[config.mk]
export PLATFORM = asap7
export DESIGN_NAME = key_conditioner
export DESIGN_NICKNAME = d
export VERILOG_FILES = /design/src/rtl/key_conditioner_pkg.sv /design/src/rtl/key_channel.sv /design/src/rtl/key_conditioner.sv
export SDC_FILE = /design/constraint.sdc
export NUM_CORES = 1
export LEC_CHECK = 0
export BUFFER_PORTS_ARGS = -buffer_cell BUFx4_ASAP7_75t_R
export CAP_MARGIN = 0
export CORE_MARGIN = 3
export CORE_UTILIZATION = 57
export CORNER = BC
export DETAILED_ROUTE_END_ITERATION = 6
export PLACE_DENSITY = 0.79
export SLEW_MARGIN = 15
export SYNTH_ARGS = -nofsm -noshare
export SYNTH_HDL_FRONTEND = slang
export SYNTH_HIERARCHICAL = 1
export SYNTH_MINIMUM_KEEP_SIZE = 0
export SYNTH_SLANG_ARGS = --single-unit
[constraint.sdc]
# times in ps, capacitances in fF
create_clock -name CLOCK_50 -period 250 [get_ports CLOCK_50]
set_clock_uncertainty 5 [all_clocks]
set_input_delay 37.5 -clock CLOCK_50 [delete_from_list [all_inputs] [get_ports CLOCK_50]]
set_output_delay 37.5 -clock CLOCK_50 [all_outputs]
set_load 1 [all_outputs]
[src/rtl/key_conditioner_pkg.sv]
// Shared types and default timing for the push-button conditioner.
// The defaults assume a 50 MHz clock.
package key_conditioner_pkg;

  typedef enum logic [2:0] {
    ST_IDLE      = 3'd0,
    ST_DEB_PRESS = 3'd1,
    ST_HELD      = 3'd2,
    ST_REPEAT    = 3'd3,
    ST_DEB_REL   = 3'd4
  } key_state_e;

  localparam int CLK_HZ              = 32'sd50_000_000;
  localparam int DEF_N_KEYS          = 32'sd4;
  localparam int DEF_DEBOUNCE_CYCLES = CLK_HZ / 32'sd50;  // 20 ms
  localparam int DEF_REPEAT_DELAY    = CLK_HZ / 32'sd2;   // 500 ms
  localparam int DEF_REPEAT_PERIOD   = CLK_HZ / 32'sd10;  // 100 ms
  localparam int DEF_REPEAT_EN       = 32'sd1;

  function automatic int max3(input int a, input int b, input int c);
    int m;
    m = a;
    if (b > m) begin
      m = b;
    end else begin
      m = m;
    end
    if (c > m) begin
      m = c;
    end else begin
      m = m;
    end
    return m;
  endfunction

  // Width able to hold every count value up to the largest timing constant.
  function automatic int cnt_width(input int a, input int b, input int c);
    int w;
    w = $clog2(max3(a, b, c) + 32'sd1);
    if (w < 32'sd1) begin
      w = 32'sd1;
    end else begin
      w = w;
    end
    return w;
  endfunction

endpackage

[src/rtl/key_channel.sv]
// One push-button channel: 2-flop synchronizer, debounce/repeat FSM and
// its shared counter. All outputs are registered.
module key_channel
  import key_conditioner_pkg::*;
#(
  parameter int DEBOUNCE_CYCLES = DEF_DEBOUNCE_CYCLES,
  parameter int REPEAT_DELAY    = DEF_REPEAT_DELAY,
  parameter int REPEAT_PERIOD   = DEF_REPEAT_PERIOD,
  parameter int REPEAT_EN       = DEF_REPEAT_EN
) (
  input  logic clk,
  input  logic rst_n,
  input  logic key_n,
  output logic key_level,
  output logic press_pulse,
  output logic release_pulse,
  output logic repeat_pulse
);

  localparam int CW = cnt_width(DEBOUNCE_CYCLES, REPEAT_DELAY, REPEAT_PERIOD);
  localparam logic [CW-1:0] DEB_LAST = CW'(DEBOUNCE_CYCLES - 32'sd1);
  localparam logic [CW-1:0] DLY_LAST = CW'(REPEAT_DELAY - 32'sd1);
  localparam logic [CW-1:0] PER_LAST = CW'(REPEAT_PERIOD - 32'sd1);
  localparam logic [CW-1:0] CNT_ONE  = CW'(32'd1);
  localparam logic [CW-1:0] CNT_ZERO = {CW{1'b0}};
  localparam logic [CW-1:0] CNT_SAT  = {CW{1'b1}};
  localparam bit            RPT_ON   = (REPEAT_EN != 32'sd0);

  logic       sync1_r;
  logic       ks_r;
  key_state_e state_r;
  logic [CW-1:0] cnt_r;

  // Synchronize the raw active-low key into the clock domain (idle = 1).
  always_ff @(posedge clk or negedge rst_n) begin
    if (!rst_n) begin
      sync1_r <= 1'b1;
      ks_r    <= 1'b1;
    end else begin
      sync1_r <= key_n;
      ks_r    <= sync1_r;
    end
  end

  // Channel FSM with registered level and pulse outputs; pulses are only
  // raised in distinct branches, so at most one fires per cycle.
  always_ff @(posedge clk or negedge rst_n) begin
    if (!rst_n) begin
      state_r       <= ST_IDLE;
      cnt_r         <= CNT_ZERO;
      key_level     <= 1'b0;
      press_pulse   <= 1'b0;
      release_pulse <= 1'b0;
      repeat_pulse  <= 1'b0;
    end else begin
      press_pulse   <= 1'b0;
      release_pulse <= 1'b0;
      repeat_pulse  <= 1'b0;
      case (state_r)
        ST_IDLE: begin
          cnt_r <= CNT_ZERO;
          if (!ks_r) begin
            state_r <= ST_DEB_PRESS;
          end else begin
            state_r <= ST_IDLE;
          end
        end
        ST_DEB_PRESS: begin
          if (ks_r) begin
            state_r <= ST_IDLE;
            cnt_r   <= CNT_ZERO;
          end else if (cnt_r == DEB_LAST) begin
            state_r     <= ST_HELD;
            cnt_r       <= CNT_ZERO;
            press_pulse <= 1'b1;
            key_level   <= 1'b1;
          end else begin
            cnt_r <= cnt_r + CNT_ONE;
          end
        end
        ST_HELD: begin
          if (ks_r) begin
            state_r <= ST_DEB_REL;
            cnt_r   <= CNT_ZERO;
          end else if (RPT_ON && (cnt_r == DLY_LAST)) begin
            state_r      <= ST_REPEAT;
            cnt_r        <= CNT_ZERO;
            repeat_pulse <= 1'b1;
          end else if (cnt_r != CNT_SAT) begin
            cnt_r <= cnt_r + CNT_ONE;
          end else begin
            cnt_r <= cnt_r;  // hold at saturation when repeat is disabled
          end
        end
        ST_REPEAT: begin
          if (ks_r) begin
            state_r <= ST_DEB_REL;
            cnt_r   <= CNT_ZERO;
          end else if (cnt_r == PER_LAST) begin
            cnt_r        <= CNT_ZERO;
            repeat_pulse <= 1'b1;
          end else begin
            cnt_r <= cnt_r + CNT_ONE;
          end
        end
        ST_DEB_REL: begin
          if (!ks_r) begin
            state_r <= ST_HELD;  // release bounce: restart the repeat delay
            cnt_r   <= CNT_ZERO;
          end else if (cnt_r == DEB_LAST) begin
            state_r       <= ST_IDLE;
            cnt_r         <= CNT_ZERO;
            release_pulse <= 1'b1;
            key_level     <= 1'b0;
          end else begin
            cnt_r <= cnt_r + CNT_ONE;
          end
        end
        default: begin
          state_r   <= ST_IDLE;
          cnt_r     <= CNT_ZERO;
          key_level <= 1'b0;
        end
      endcase
    end
  end

endmodule

[src/rtl/key_conditioner.sv]
// Debounced push-button conditioner: N_KEYS independent channels producing
// held level plus press, release and auto-repeat strobes.
module key_conditioner
  import key_conditioner_pkg::*;
#(
  parameter int N_KEYS          = DEF_N_KEYS,
  parameter int DEBOUNCE_CYCLES = DEF_DEBOUNCE_CYCLES,
  parameter int REPEAT_DELAY    = DEF_REPEAT_DELAY,
  parameter int REPEAT_PERIOD   = DEF_REPEAT_PERIOD,
  parameter int REPEAT_EN       = DEF_REPEAT_EN
) (
  input  logic              CLOCK_50,
  input  logic              RESET_N,
  input  logic [N_KEYS-1:0] KEY,
  output logic [N_KEYS-1:0] key_level,
  output logic [N_KEYS-1:0] press_pulse,
  output logic [N_KEYS-1:0] release_pulse,
  output logic [N_KEYS-1:0] repeat_pulse
);

  for (genvar i = 0; i < N_KEYS; i++) begin : g_chan
    key_channel #(
      .DEBOUNCE_CYCLES (DEBOUNCE_CYCLES),
      .REPEAT_DELAY    (REPEAT_DELAY),
      .REPEAT_PERIOD   (REPEAT_PERIOD),
      .REPEAT_EN       (REPEAT_EN)
    ) u_chan (
      .clk           (CLOCK_50),
      .rst_n         (RESET_N),
      .key_n         (KEY[i]),
      .key_level     (key_level[i]),
      .press_pulse   (press_pulse[i]),
      .release_pulse (release_pulse[i]),
      .repeat_pulse  (repeat_pulse[i])
    );
  end

endmodule

Word level (Yosys, flattened, before mapping)
Index checks and enable logic that the tools add are counted.

Add/subtract/negate cells: 4. Reductions and logical operators: 16. Bitwise gates (word level): 4. Multiplexer cells: 132. Eq/ne operators: 68.

Operator list (number): two-way mux 25 bit (32); case mux 25 bit (4 select lines) (4); adder 25 x 1 -> 25 bit, second input constant (4); == test 25 x 20 -> 1 bit, second input constant (4); == test 25 x 23 -> 1 bit, second input constant (4); == test 25 bit, second input constant (4); != test 25 bit, second input constant (4); two-way mux 3 bit (28); case mux 3 bit (5 select lines) (4); two-way mux 1 bit (56); != test 2 x 1 -> 1 bit, second input constant (16); == test 3 x 2 -> 1 bit, second input constant (8); != test 3 x 1 -> 1 bit, second input constant (8); AND reduction 5 bit (4); != test 4 x 1 -> 1 bit, second input constant (4); AND reduction 4 bit (4); == test 3 x 1 -> 1 bit, second input constant (4); == test 3 bit, second input constant (4); logical NOT 3 bit (4); != test 3 bit, second input constant (4); case mux 1 bit (3 select lines) (4); OR reduction 3 bit (4); != test 2 bit, second input constant (4); case mux 1 bit (2 select lines) (4); inverter 1 bit (4).

Output and inout bits: 16. Bits in registers: 136. Input port bits: 6.

Depth between registers and ports, before layout
Gate-level depths: netlist of the first run.

Depth after elaboration: 5. Depth in mapped cells: 9. Depth with buffers taken out: 6.

By module
Netlist of the first run, hierarchy kept.

Modules (own cells, without submodules): key_channel at g_chan[0].u_chan ... (cells each 194, times used 3, sequential area each 12.889 um^2, area each 27.950 um^2); key_channel at g_chan[3].u_chan (cells each 197, times used 1, sequential area each 12.889 um^2, area each 28.693 um^2).

Least setup slack after synthesis of the first run
No wires, ideal clock.

Path kind: reg-to-reg. Start point: register g_chan[0].u_chan.cnt_r[2]. End point: register g_chan[0].u_chan.cnt_r[22]. Cell stages (with the launch flop): 9. Setup slack: -18.4 ps. Library setup time: 5.9 ps. Data arrival time: 257.4 ps. Clock period less this slack: 268.4 ps. Buffers on the path: 2. Path through: DFFASRHQNx1 OR4x1 OR3x2 OR3x1 OA211x2 BUFx6f OR3x2 BUFx6f OA211x2.

Longest elaborated chain between the ends: 5.

RTL lines: start: declaration (line key_channel.sv:32) `logic [CW-1:0] cnt_r;`; start signal: assignment (line key_channel.sv:78) `cnt_r <= cnt_r + CNT_ONE;`; start signal: assignment (line key_channel.sv:90) `cnt_r <= cnt_r + CNT_ONE;`; start signal: assignment (line key_channel.sv:92) `cnt_r <= cnt_r;`; adder 25 x 1 -> 25 bit; two-way mux 25 bit (line key_channel.sv:89) `end else if (cnt_r != CNT_SAT) begin`; two-way mux 25 bit (line key_channel.sv:85) `end else if (RPT_ON && (cnt_r == DLY_LAST)) begin`; two-way mux 25 bit (line key_channel.sv:82) `if (ks_r) begin`; case mux 25 bit (4 select lines) (line key_channel.sv:59) `case (state_r)`.

Parallel ways exist; a longest one is shown, timed or not. The select of a mux whose other input is x is not followed. A chain may end at the register's enable or synchronous reset.

Final worst setup path of the first run
Start point: register g_chan[2].u_chan.cnt_r[7]. End point: register g_chan[2].u_chan.cnt_r[21].

Longest elaborated chain between the ends: 5.

RTL lines (line): start: declaration (key_channel.sv:32); start signal: assignment (key_channel.sv:78); start signal: assignment (key_channel.sv:90); start signal: assignment (key_channel.sv:92); adder 25 x 1 -> 25 bit; two-way mux 25 bit (key_channel.sv:89); two-way mux 25 bit (key_channel.sv:85); two-way mux 25 bit (key_channel.sv:82); case mux 25 bit (4 select lines) (key_channel.sv:59).

Parallel ways exist; a longest one is shown, timed or not. The select of a mux whose other input is x is not followed.

==> Flow_metrics.wiki, run 1 <==
{| class="wikitable"
! Metric !! Value
|-
| GRT Util Overall || 6.45%
|-
| Largest cells by area after synthesis || DFFASRHQNx1 (46%), OR3x1 (5.8%), AND3x1 (5.1%)
|-
| Power per Cell Area || 15200 mW/mm²
|-
| Sum of negative setup slack || 0 ps
|-
| M4 WL post-DR || 202 µm
|-
| # Max-Cap Violations || 0
|-
| Share of the core filled with cells || 72.4%
|-
| Flip-flop and latch count after synthesis || 136
|-
| Filler cells || 944
|-
| Fraction of synthesized cell area taken by the top area cell type || 45.8%
|-
| Most used standard cell by instance count after synthesis || DFFASRHQNx1
|-
| Register area share after synthesis || 45.8%
|-
| Portion of total power attributed to sequential cells || 27.9%
|-
| Largest net degree at the start of global routing || 63
|-
| Number of iterations in the first detailed-routing pass || 4
|-
| Maximum clock frequency || 4.05 GHz
|-
| Total length of routed wires || 2170 µm
|-
| Number of vias per cell after detailed routing || 7.08
|-
| Time the final worst path needs with I/O delays and setup || 247 ps
|-
| Dominant cell type by area after synthesis || DFFASRHQNx1
|-
| M2 demand-to-capacity share in global routing || 14.5%
|-
| Commonest cells in the synthesized netlist || DFFASRHQNx1 (136), INVx1 (75), OR3x1 (75)
|-
| Synthesis warning total || 36
|-
| Total routed wire length on the M2 layer || 794 µm
|-
| GR Overflow Total || 0
|-
| Post-DP HPWL || 1610 µm
|-
| Root Driver || BUFx4
|-
| Post-layout instance area || 139 µm²
|-
| Synth async-reset ratio || 100%
|-
| Sequential standard cell area || 51.6 µm²
|-
| Largest family of logic cells by synthesized area || simple AND/OR/NAND/NOR gates
|-
| Final hold violation count || 0
|-
| Power share of the combinational group || 30.1%
|-
| Leading register cell type out of synthesis || DFFASRHQNx1
|-
| Max_slew headroom || 48.9%
|-
| Internal cell power || 1.37 mW
|-
| Worst IR Drop VDD || 6.10 mV
|-
| Distinct cells, synth || 32
|-
| Average instance area after synthesis || 0.144 µm²
|-
| Width of the die || 20.1 µm
|-
| Maximum fanout along the worst path || 4
|-
| Port Buffer Count || 21
|-
| Post-route DRC violation count || 0
|-
| Power after layout || 2.12 mW
|-
| Max-slew violation total from the final report || 0
|-
| Final Setup Violations || 0
|-
| CP Launch Type || flop
|-
| Area added between synthesis and finish || 23.9%
|-
| Synthesized-area fraction occupied by ao, oa, aoi and oai cells || 11.4%
|-
| Hold/Removal Path Class || primary input to async pin
|-
| Die Area || 402 µm²
|-
| Mapped Cells || 779
|-
| Highest-utilization routing layer at the global route stage || M2
|-
| Data required, critical path || 293 ps
|-
| Area used by multi-input combinational logic || 54.8 µm²
|-
| Routed WL per cell || 1.83 µm
|-
| Count of routing violations after the opening detailed-route iteration || 235
|-
| Number of standard cells in the final layout excluding fillers || 1188
|-
| Adder and majority cell fraction of the synthesized area || 0%
|-
| H-tree lvl count || 4
|-
| Simple logic cell fraction of the synthesized area || 34.1%
|-
| Area share of xor/xnor cells in the synthesized design || 3.14%
|-
| Result of the run || finished, final reports clean
|-
| Final estimated routing congestion in global placement || 0.573
|-
| Clock-pin transition on the worst setup and hold timing paths || 12 ps
|-
| I/O pin count || 22
|-
| Count of antenna-violating nets left after detailed routing || 0
|-
| Post-synthesis cell area || 113 µm²
|-
| Instance count after placement with tap cells included || 1135
|-
| Endpoint arrival time on the critical path || 290 ps
|-
| Buffer levels on the longest clock path || 2
|-
| Final net count || 1080
|-
| Fraction of power spent switching nets || 35.5%
|-
| Initial core utilization || 58.4%
|-
| Clock net sink count || 136
|-
| Critical Setup Path Class || flop to flop
|-
| Via count of the first global-routing pass || 7628
|-
| M4 Resource Use GR || 1.57%
|-
| Count of standard-cell rows || 51
|-
| Static leakage || 78.1 nW
|-
| Fin crit share || 98.9%
|-
| Psw || 754 µW
|-
| Number of buffers inserted during clock tree synthesis || 17
|-
| Worst-Skew Late Latency || 64 ps
|-
| Via total after detailed routing || 8416
|-
| M3 Wirelength || 1140 µm
|-
| RSZ-0062 raised after global routing || no
|-
| Clock tree from TritonCTS || built
|-
| Global-route wire length before repair || 3580 µm
|-
| Chip Height || 20.1 µm
|-
| Core ar. || 193 µm²
|-
| Fraction of final layout cells sized beyond drive strength 1 || 30.7%
|-
| GR Layer Usage M3 || 13.7%
|-
| Clock power share || 42.0%
|-
| Sort of element at the end of the critical path || flop
|-
| Instance area after placement || 132 µm²
|-
| Transition time of the tightest slew-check pin || 163 ps
|-
| Number of antenna cells inserted || 0
|}
## layer usage
metal / vias up / part of all wire (%)
M6: 0 / 0
M2: 4701 / 37
M5: 0 / 1.6
M7: - / 0
M4: 33 / 9.3
M3: 478 / 52
M1: 3204 / -
## metrics by stage
step,hold slack [ps],setup WS [ps]
5_1_grt,6.83,0.0196
3_3_place_gp,26.0,7.74
4_1_cts,1.26,1.26
3_5_place_dp,26.8,5.35
6_report,6.50,2.78
2_1_floorplan,6.71,-18.3
## cells in the final DEF (no fill, tap or decap), types with 4 or more instances in the layout
cell and count:
NOR2x1 39, OR5x1 14, AND2x2 35, BUFx10 16
OAI21x1 47, OR3x2 6, TIEHIx1 136, NAND3x1 4
OR4x1 51, BUFx4 22, NOR3x1 13, AO21x1 23
BUFx2 14, OR2x2 32, XNOR2x2 12, XOR2x2 10
DFFASRHQNx1 136, OA21x2 7, AND4x1 10, AND3x1 66
OR3x1 76, AND5x1 11, BUFx3 131, OA211x2 22
INVx1 75, BUFx6f 5, OA31x2 4, NAND2x1 44
BUFx12 5
## sequential cells by signal, indices dropped and copies added (netlist names)
signal	flops
g_chan.u_chan/cnt_r	100
g_chan.u_chan/key_level	4
g_chan.u_chan/ks_r	4
g_chan.u_chan/press_pulse	4
g_chan.u_chan/release_pulse	4
g_chan.u_chan/repeat_pulse	4
g_chan.u_chan/state_r	12
g_chan.u_chan/sync1_r	4
## layout make-up
class,count,share of cell area [%]
multi-input cells,536,39.3
flip-flops and latches,136,37.0
repair buffers,172,11.1
tie cells,136,4.27
clock buffers,23,3.38
inverters,75,2.35
well taps,102,2.13
clock inverters,8,0.491
## timing repair
action	in CTS	in global routing
setup buffers	0	7
setup endpoints to repair	0	22
endpoints found under the hold margin	24	10
resized for setup	0	1
hold buffers	13	1
## power by group through the flow
| stage | combinational [mW] | sequential, mW | clock (mW) |
|---|---|---|---|
| after floorplan | 0.495 | 0.606 | 0 |
| after global placement | 0.601 | 0.602 | 0 |
| after detailed placement | 0.607 | 0.602 | 0 |
| after CTS | 0.613 | 0.591 | 0.896 |
| after global routing | 0.668 | 0.594 | 0.926 |
| final | 0.640 | 0.592 | 0.893 |
## kinds of logic after synthesis
| kind of cell | after synthesis |
|---|---|
| and+or+nand+nor | 402 |
| DFF | 136 |
| AOI/OAI and AO/OA | 111 |
| buffers and inverters | 104 |
| xor gates and xnor gates | 22 |
| other | 4 |
## path summary, 6_finish.rpt
path	startpoint	endpoint	slack, ps	depth (start not counted)
max in group asynchronous	RESET_N	g_chan[0].u_chan/cnt_r[20]	138	4
min in group CLOCK_50	KEY[1]	g_chan[1].u_chan/sync1_r	9	4
worst max register to register	g_chan[2].u_chan/cnt_r[7]	g_chan[2].u_chan/cnt_r[21]	3	6
worst max-delay path	g_chan[2].u_chan/cnt_r[7]	g_chan[2].u_chan/cnt_r[21]	3	6
worst min-delay path	RESET_N	g_chan[3].u_chan/cnt_r[24]	6	3
worst min register to register	g_chan[3].u_chan/sync1_r	g_chan[3].u_chan/ks_r	25	1
## worst max-delay path, cell delays in order (launching register included)
cell	delay [ps]
DFFASRHQNx1	52
OR4x1	36
OR5x1	38
OR4x1	34
OR3x1	29
XNOR2x2	23
AND2x2	14
(Power assumes the default switching activity.)
==> run 2: changes to the inputs <==
--- a/config.mk
+++ b/config.mk
@@ -6,15 +6,14 @@
 export NUM_CORES = 1
 export LEC_CHECK = 0
 export BUFFER_PORTS_ARGS = -buffer_cell BUFx4_ASAP7_75t_R
-export CAP_MARGIN = 0
+export CAP_MARGIN = 25
 export CORE_MARGIN = 3
 export CORE_UTILIZATION = 57
 export CORNER = BC
+export CTS_BUF_LIST = BUFx8_ASAP7_75t_R BUFx16f_ASAP7_75t_R
 export DETAILED_ROUTE_END_ITERATION = 6
 export PLACE_DENSITY = 0.79
 export SLEW_MARGIN = 15
 export SYNTH_ARGS = -nofsm -noshare
 export SYNTH_HDL_FRONTEND = slang
-export SYNTH_HIERARCHICAL = 1
-export SYNTH_MINIMUM_KEEP_SIZE = 0
 export SYNTH_SLANG_ARGS = --single-unit
==> run 2 against run 1 <==
Global-route usage grew 0.41 points. Synthesized area shrank 0.29%. Maximum frequency shrank 5.2%. Sequential share of layout area shrank 2.1 points. First-iteration DRC count shrank 27%. Die area shrank 0.20%. Sequential power shrank 9.1%. Combinational power shrank 27%. Highest routed layer unchanged. Synthesized cell count shrank 0.90%. The flow now finishes with violations (hold timing, setup timing). Clock-buffer cell count shrank 5. Worst setup slack lost 14 ps. Flip-flop and latch count is the same.
==> Flow_metrics.wiki, run 2 <==
{| class="wikitable"
! Metric !! Value
|-
| CP Launch Type || flop (unchanged)
|-
| Fraction of final layout cells sized beyond drive strength 1 || 37.9% (was 30.7%)
|-
| Transition time of the tightest slew-check pin || 125 ps (was 163 ps)
|-
| Distinct cells, synth || 36 (was 32)
|-
| Min setup slack post-route || -10.9 ps (was 2.78 ps)
|-
| Post-synthesis cell area || 112 µm² (was 113 µm²)
|-
| Endpoint arrival time on the critical path || 298 ps (was 290 ps)
|-
| Post-route DRC violation count || 0 (unchanged)
|-
| Register area share after synthesis || 45.9% (was 45.8%)
|-
| H-tree lvl count || 4 (unchanged)
|-
| # Max-Cap Violations || 0 (unchanged)
|-
| Share of the core filled with cells || 76.7% (was 72.4%)
|-
| M3 Wirelength || 1270 µm (was 1140 µm)
|-
| Total routed wire length on the M2 layer || 785 µm (was 794 µm)
|-
| Worst R2R Setup Slack || -11 ps (was 3 ps)
|-
| Buffer levels on the longest clock path || 2 (unchanged)
|-
| I/O pin count || 22 (unchanged)
|-
| Root Driver || BUFx8 (was BUFx4)
|-
| Port Buffer Count || 21 (unchanged)
|-
| Synthesis warning total || 1 (was 36)
|-
| Dominant cell type by area after synthesis || DFFASRHQNx1 (unchanged)
|-
| Highest metal used || M5 (unchanged)
|-
| Synth async-reset ratio || 100% (unchanged)
|-
| Count of standard-cell rows || 51 (unchanged)
|-
| Number of vias per cell after detailed routing || 7.16 (was 7.08)
|-
| Final Setup Violations || 76 (was 0)
|-
| Number of iterations in the first detailed-routing pass || 4 (unchanged)
|-
| Clock power share || 51.7% (was 42.0%)
|-
| Power per Cell Area || 14100 mW/mm² (was 15200 mW/mm²)
|-
| Most used standard cell by instance count after synthesis || DFFASRHQNx1 (unchanged)
|-
| Final hold violation count || 6 (was 0)
|-
| Max-slew violation total from the final report || 0 (unchanged)
|-
| Power after layout || 2.08 mW (was 2.12 mW)
|-
| Largest cells by area after synthesis || DFFASRHQNx1 (46%), OR3x1 (4.1%), NAND2x1 (3.7%) (was DFFASRHQNx1 (46%), OR3x1 (5.8%), AND3x1 (5.1%))
|-
| Final net count || 1115 (was 1080)
|-
| Most frequent cells in the layout || BUFx3 (175), DFFASRHQNx1 (136), TIEHIx1 (136) (was DFFASRHQNx1 (136), TIEHIx1 (136), BUFx3 (131))
|-
| Mapped Cells || 772 (was 779)
|-
| Startpoint of the worst-slack reg-to-reg timing path || g_chan[3].u_chan.cnt_r[1] (was g_chan[2].u_chan/cnt_r[7])
|-
| Number of antenna cells inserted || 0 (unchanged)
|-
| Max_slew headroom || 61.0% (was 48.9%)
|-
| Via count of the first global-routing pass || 7947 (was 7628)
|-
| Filler cells || 852 (was 944)
|-
| Post-DP HPWL || 1580 µm (was 1610 µm)
|-
| Violations in the final reports || hold timing, setup timing
|-
| Power share of the combinational group || 22.4% (was 30.1%)
|-
| Portion of total power attributed to sequential cells || 25.9% (was 27.9%)
|-
| Fraction of power spent switching nets || 33.3% (was 35.5%)
|-
| Fin crit share || 104% (was 98.9%)
|-
| Most common cell after layout, fill and taps aside || BUFx3
|-
| Die Area || 401 µm² (was 402 µm²)
|-
| Global-route wire length before repair || 3780 µm (was 3580 µm)
|-
| Hold slack final || -0.856 ps (was 6.50 ps)
|-
| Internal cell power || 1.38 mW (was 1.37 mW)
|-
| Fraction of synthesized cell area taken by the top area cell type || 45.9% (was 45.8%)
|-
| Width of the die || 20.0 µm (was 20.1 µm)
|-
| Average instance area after synthesis || 0.145 µm² (was 0.144 µm²)
|-
| Final estimated routing congestion in global placement || 0.557 (was 0.573)
|-
| Time the final worst path needs with I/O delays and setup || 261 ps (was 247 ps)
|-
| Sort of element at the end of the critical path || flop (unchanged)
|-
| Number of buffers inserted during clock tree synthesis || 17 (unchanged)
|-
| Psw || 692 µW (was 754 µW)
|-
| Result of the run || finished with violations (was finished, final reports clean)
|-
| Biggest registers after layout || g_chan.u_chan.cnt_r: 100 flops, g_chan.u_chan.state_r: 12 flops (was g_chan.u_chan/cnt_r: 100 flops, g_chan.u_chan/state_r: 12 flops)
|-
| Data required, critical path || 288 ps (was 293 ps)
|-
| Flip-flop and latch count after synthesis || 136 (unchanged)
|-
| Count of antenna-violating nets left after detailed routing || 0 (unchanged)
|-
| Core ar. || 193 µm² (unchanged)
|-
| Worst IR Drop VDD || 7.14 mV (was 6.10 mV)
|-
| Length in cells of the worst reg-to-reg path || 7 (was 6)
|-
| Worst-Skew Late Latency || 60 ps (was 64 ps)
|-
| End of the worst register-to-register path || g_chan[3].u_chan.cnt_r[16] (was g_chan[2].u_chan/cnt_r[21])
|-
| Via total after detailed routing || 8762 (was 8416)
|-
| Chip Height || 20.0 µm (was 20.1 µm)
|-
| Area added between synthesis and finish || 31.6% (was 23.9%)
|-
| Largest net degree at the start of global routing || 46 (was 63)
|-
| Static leakage || 92.3 nW (was 78.1 nW)
|-
| Clock tree from TritonCTS || built (unchanged)
|-
| Flip-flop count of the largest register after layout || 100 (unchanged)
|-
| Clock net sink count || 136 (unchanged)
|-
| Maximum clock frequency || 3.83 GHz (was 4.05 GHz)
|-
| Biggest register || g_chan.u_chan.cnt_r (was g_chan.u_chan/cnt_r)
|-
| M4 WL post-DR || 229 µm (was 202 µm)
|-
| Initial core utilization || 58.3% (was 58.4%)
|-
| Hold/Removal Path Class || primary input to async pin (unchanged)
|-
| Count of routing violations after the opening detailed-route iteration || 171 (was 235)
|-
| Maximum fanout along the worst path || 7 (was 4)
|-
| Clock-pin transition on the worst setup and hold timing paths || 10 ps (was 12 ps)
|-
| GR Overflow Total || 0 (unchanged)
|-
| Total length of routed wires || 2310 µm (was 2170 µm)
|-
| Leading register cell type out of synthesis || DFFASRHQNx1 (unchanged)
|-
| RSZ-0062 raised after global routing || yes (was no)
|-
| GRT Util Overall || 6.87% (was 6.45%)
|-
| Worst slack at placement || -16.1 ps (was 5.35 ps)
|-
| Commonest cells in the synthesized netlist || DFFASRHQNx1 (136), INVx1 (75), OR3x1 (52) (was DFFASRHQNx1 (136), INVx1 (75), OR3x1 (75))
|-
| Routed WL per cell || 1.89 µm (was 1.83 µm)
|-
| Critical Setup Path Class || flop to flop (unchanged)
|}
## run 2: cell count changes after synthesis, moves of 13 or more
cell / change
AND3x1: -24
AO21x1: +21
BUFx2: +23
NOR2x1: -14
OR3x1: -23
OR4x1: -13
OR5x1: +15
XOR2x2: +14
## run 2: power groups by stage
stage	clock, mW	sequential, mW	combinational [mW]
global placement	0	0.546	0.418
global route	1.11	0.539	0.482
floorplan	0	0.543	0.310
CTS	1.08	0.538	0.452
finish	1.07	0.538	0.465
detailed placement	0	0.546	0.421
## run 2: cell families after synthesis
| family | Yosys count | share of synthesized area, % |
|---|---|---|
| flops | 136 | 45.9 |
| compound gates | 142 | 14.4 |
| other cells | 1 | 0.0390 |
| xor+xnor | 38 | 5.43 |
| buf+inv | 129 | 6.61 |
| simple gates | 326 | 27.6 |
## run 2: worst max-delay path by stage
stage | from | end | cells past startpoint | slack, ps
after global placement | g_chan[1].u_chan.cnt_r[2] | g_chan[1].u_chan.cnt_r[3] | 7 | -14
final | g_chan[3].u_chan.cnt_r[1] | g_chan[3].u_chan.cnt_r[16] | 7 | -11
after CTS | g_chan[3].u_chan.cnt_r[1] | g_chan[3].u_chan.cnt_r[6] | 7 | -9
after detailed placement | g_chan[1].u_chan.cnt_r[2] | g_chan[1].u_chan.cnt_r[3] | 7 | -16
after global routing | g_chan[3].u_chan.cnt_r[3] | g_chan[3].u_chan.cnt_r[8] | 7 | -16
after floorplan | g_chan[1].u_chan.cnt_r[0] | g_chan[1].u_chan.cnt_r[23] | 9 | -35
## run 2: per-stage QoR
step,hold slack (ps),TNS [ps],area [µm²],std cells
2_1_floorplan,6.71,-1683,119,907
3_3_place_gp,26.1,-337,135,1143
3_5_place_dp,26.5,-446,135,1143
4_1_cts,0.282,-226,146,1212
5_1_grt,0.108,-806,148,1224
6_report,-0.856,-442,148,1224
## run 2: critical path: stages (launching register included)
cell and delay (ps):
DFFASRHQNx1 43, OR5x1 42, OR4x1 37, NOR2x1 16, AND5x2 40, OR2x6 25
OR4x1 17, AND3x1 18
## run 2: cell type report
cell class	count	area (µm²)	area share (%)
tie	136	5.95	4.03
tap	102	2.97	2.01
inverter	75	3.30	2.23
sequential	136	51.6	34.9
clock inverter	14	1.43	0.968
timing repair buffer	235	22.3	15.1
clock buffer	18	5.48	3.71
multi-input combinational	508	54.7	37.1
## run 2: metal layers
layer / vias up / GRT usage, %
M1: 3273 / -
M2: 4828 / 15.2
M3: 620 / 15.1
M4: 41 / 1.51
M5: 0 / 1.22
M6: 0 / 0
M7: - / 0
## run 2: repair_timing
item,4_1_cts,5_1_grt
hold buffers,10,1
gates resized for setup,29,12
endpoints found under the hold margin,36,1
setup endpoints to repair,78,98
cloned,6,0
setup buffers,21,11
pin swaps,47,38
==> run 3: changes to the inputs <==
--- a/config.mk
+++ b/config.mk
@@ -16,4 +16,6 @@
 export SLEW_MARGIN = 15
 export SYNTH_ARGS = -nofsm -noshare
 export SYNTH_HDL_FRONTEND = slang
+export SYNTH_HIERARCHICAL = 1
+export SYNTH_MINIMUM_KEEP_SIZE = 0
 export SYNTH_SLANG_ARGS = --single-unit
==> run 3 against run 2 <==
Combinational power increased by 37%. Core utilization decreased by 3.8 points. Clock-buffer cell count unchanged. The flow now finishes without violations. Largest cell class unchanged. Clock power about the same. Cell count decreased by 3.2%. Die area increased by 0.20%. Hold slack improved by 2.9 ps. Flip-flop and latch count unchanged.
==> Flow_metrics.wiki, run 3 (same netlist as run 1, synthesis figures left out) <==
{| class="wikitable"
! Metric !! Value
|-
| Sum of negative setup slack || 0 ps (was -442 ps)
|-
| Endpoint arrival time on the critical path || 285 ps (was 298 ps)
|-
| Hold/Removal Path Class || primary input to async pin (unchanged)
|-
| Count of routing violations after the opening detailed-route iteration || 240 (was 171)
|-
| Routed WL per cell || 1.82 µm (was 1.89 µm)
|-
| Count of antenna-violating nets left after detailed routing || 0 (unchanged)
|-
| Max-slew violation total from the final report || 0 (unchanged)
|-
| Total length of routed wires || 2150 µm (was 2310 µm)
|-
| Share of the core filled with cells || 72.9% (was 76.7%)
|-
| Final net count || 1077 (was 1115)
|-
| Buffer levels on the longest clock path || 2 (unchanged)
|-
| Final Setup Violations || 0 (was 76)
|-
| Number of antenna cells inserted || 0 (unchanged)
|-
| Fraction of final layout cells sized beyond drive strength 1 || 30.5% (was 37.9%)
|-
| Number of standard cells in the final layout excluding fillers || 1185 (was 1224)
|-
| Critical path's most frequent cell || OR4x1 (unchanged)
|-
| Maximum clock frequency || 4.04 GHz (was 3.83 GHz)
|-
| Post-DP HPWL || 1610 µm (was 1580 µm)
|-
| Most frequent cells in the layout || DFFASRHQNx1 (136), TIEHIx1 (136), BUFx3 (131) (was BUFx3 (175), DFFASRHQNx1 (136), TIEHIx1 (136))
|-
| Initial core utilization || 58.4% (was 58.3%)
|-
| Global-route wire length before repair || 3560 µm (was 3780 µm)
|-
| Chip Height || 20.1 µm (was 20.0 µm)
|-
| Number of iterations in the first detailed-routing pass || 4 (unchanged)
|-
| Width of the die || 20.1 µm (was 20.0 µm)
|-
| GR Overflow Total || 0 (unchanged)
|-
| Number of vias per cell after detailed routing || 7.06 (was 7.16)
|-
| Clock net sink count || 136 (unchanged)
|-
| Sort of element at the end of the critical path || flop (unchanged)
|-
| Min setup slack post-route || 2.27 ps (was -10.9 ps)
|-
| I/O pin count || 22 (unchanged)
|-
| Post-layout instance area || 140 µm² (was 148 µm²)
|-
| Die Area || 402 µm² (was 401 µm²)
|-
| Clock tree from TritonCTS || built (unchanged)
|-
| Largest delay contributor family on the critical path || simple AND/OR/NAND/NOR gates (unchanged)
|-
| Via total after detailed routing || 8369 (was 8762)
|-
| Biggest registers after layout || g_chan.u_chan/cnt_r: 100 flops, g_chan.u_chan/state_r: 12 flops (was g_chan.u_chan.cnt_r: 100 flops, g_chan.u_chan.state_r: 12 flops)
|-
| Transition time of the tightest slew-check pin || 158 ps (was 125 ps)
|-
| Area added between synthesis and finish || 24.7% (was 31.6%)
|-
| Instance area after placement || 132 µm² (was 135 µm²)
|-
| Largest net degree at the start of global routing || 63 (was 46)
|-
| Port Buffer Count || 21 (unchanged)
|-
| Fin crit share || 99.1% (was 104%)
|-
| Worst slack at placement || 5.35 ps (was -16.1 ps)
|-
| Worst-Skew Late Latency || 62 ps (was 60 ps)
|-
| Data required, critical path || 287 ps (was 288 ps)
|-
| Final estimated routing congestion in global placement || 0.573 (was 0.557)
|-
| Instance count after placement with tap cells included || 1135 (was 1143)
|-
| Clock-pin transition on the worst setup and hold timing paths || 10 ps (about the same)
|-
| Count of standard-cell rows || 51 (unchanged)
|-
| Cells traversed along the worst timing path || OR4x1, OR5x1, OR4x1, OR3x1, XNOR2x2, AND2x2 (was OR5x1, OR4x1, NOR2x1, AND5x2, OR2x6, OR4x1, AND3x1)
|-
| Root Driver || BUFx8 (unchanged)
|-
| Biggest register || g_chan.u_chan/cnt_r (was g_chan.u_chan.cnt_r)
|-
| Number of buffers inserted during clock tree synthesis || 17 (unchanged)
|-
| Power after layout || 2.28 mW (was 2.08 mW)
|-
| Time the final worst path needs with I/O delays and setup || 248 ps (was 261 ps)
|-
| Final hold violation count || 0 (was 6)
|-
| Buf+Inv Stages, Crit Path || 0 (unchanged)
|-
| Flip-flop count of the largest register after layout || 100 (unchanged)
|-
| Critical Setup Path Class || flop to flop (unchanged)
|-
| Post-route DRC violation count || 0 (unchanged)
|-
| Max_slew headroom || 50.6% (was 61.0%)
|-
| Core ar. || 193 µm² (unchanged)
|-
| Static leakage || 79.4 nW (was 92.3 nW)
|-
| H-tree lvl count || 4 (unchanged)
|-
| Crit path largest cell delay || 49 ps (was 43 ps)
|-
| # Max-Cap Violations || 0 (unchanged)
|-
| Via count of the first global-routing pass || 7586 (was 7947)
|-
| Slowest cell on crit path || DFFASRHQNx1 (unchanged)
|-
| CP Launch Type || flop (unchanged)
|-
| Worst IR Drop VDD || 9.97 mV (was 7.14 mV)
|-
| Maximum fanout along the worst path || 3 (was 7)
|-
| Power per Cell Area || 16200 mW/mm² (was 14100 mW/mm²)
|-
| Result of the run || finished, final reports clean (was finished with violations)
|-
| Hold slack final || 2.01 ps (was -0.856 ps)
|-
| GRT Util Overall || 6.40% (was 6.87%)
|}
run 3: path summary, 6_finish.rpt:
kind | start | endpoint | slack (ps) | cells past startpoint
min in group CLOCK_50 | KEY[2] | g_chan[2].u_chan/sync1_r | 3 | 3
worst max-delay path | g_chan[1].u_chan/cnt_r[6] | g_chan[1].u_chan/cnt_r[21] | 2 | 6
worst max register to register | g_chan[1].u_chan/cnt_r[6] | g_chan[1].u_chan/cnt_r[21] | 2 | 6
max in group asynchronous | RESET_N | g_chan[3].u_chan/cnt_r[3] | 146 | 3
worst min-delay path | RESET_N | g_chan[3].u_chan/repeat_pulse | 2 | 2
worst min register to register | g_chan[3].u_chan/sync1_r | g_chan[3].u_chan/ks_r | 25 | 1
run 3: worst register-to-register path, stage delays in order (launching register included):
cell         delay [ps]
DFFASRHQNx1          49
OR4x1                34
OR5x1                39
OR4x1                34
OR3x1                30
XNOR2x2              24
AND2x2               14
run 3: what timing repair did:
item,in CTS,in global routing
cloned,0,1
endpoints found under the hold margin,17,1
setup endpoints to repair,1,28
pin swaps,1,11
hold buffers,9,1
resized for setup,0,1
setup buffers,2,6
run 3: final cells by class:
type                            count  area, µm²
Clock buffer                       18       5.48
Clock inverter                     13      0.977
Fill cell                         939       52.2
Inverter                           75       3.28
Multi-Input combinational cell    536       54.8
Sequential cell                   136       51.6
Tap cell                          102       2.97
Tie cell                          136       5.95
Timing Repair Buffer              169       15.3
run 3: where the power goes:
part / total, mW / internal, mW / leakage [nW] / switching [mW]
Sequential: 0.593 / 0.555 / 13.8 / 0.0378
Combinational: 0.636 / 0.267 / 59.4 / 0.369
Clock: 1.05 / 0.652 / 6.19 / 0.393
run 3: per-layer routing:
metal / vias to the layer above / GRT usage [%] / routed length [µm]
M7: - / 0 / 0
M6: 0 / 0 / 0
M5: 0 / 1.10 / 29
M4: 42 / 1.62 / 201
M3: 512 / 13.6 / 1130
M2: 4617 / 14.6 / 790
M1: 3198 / - / -
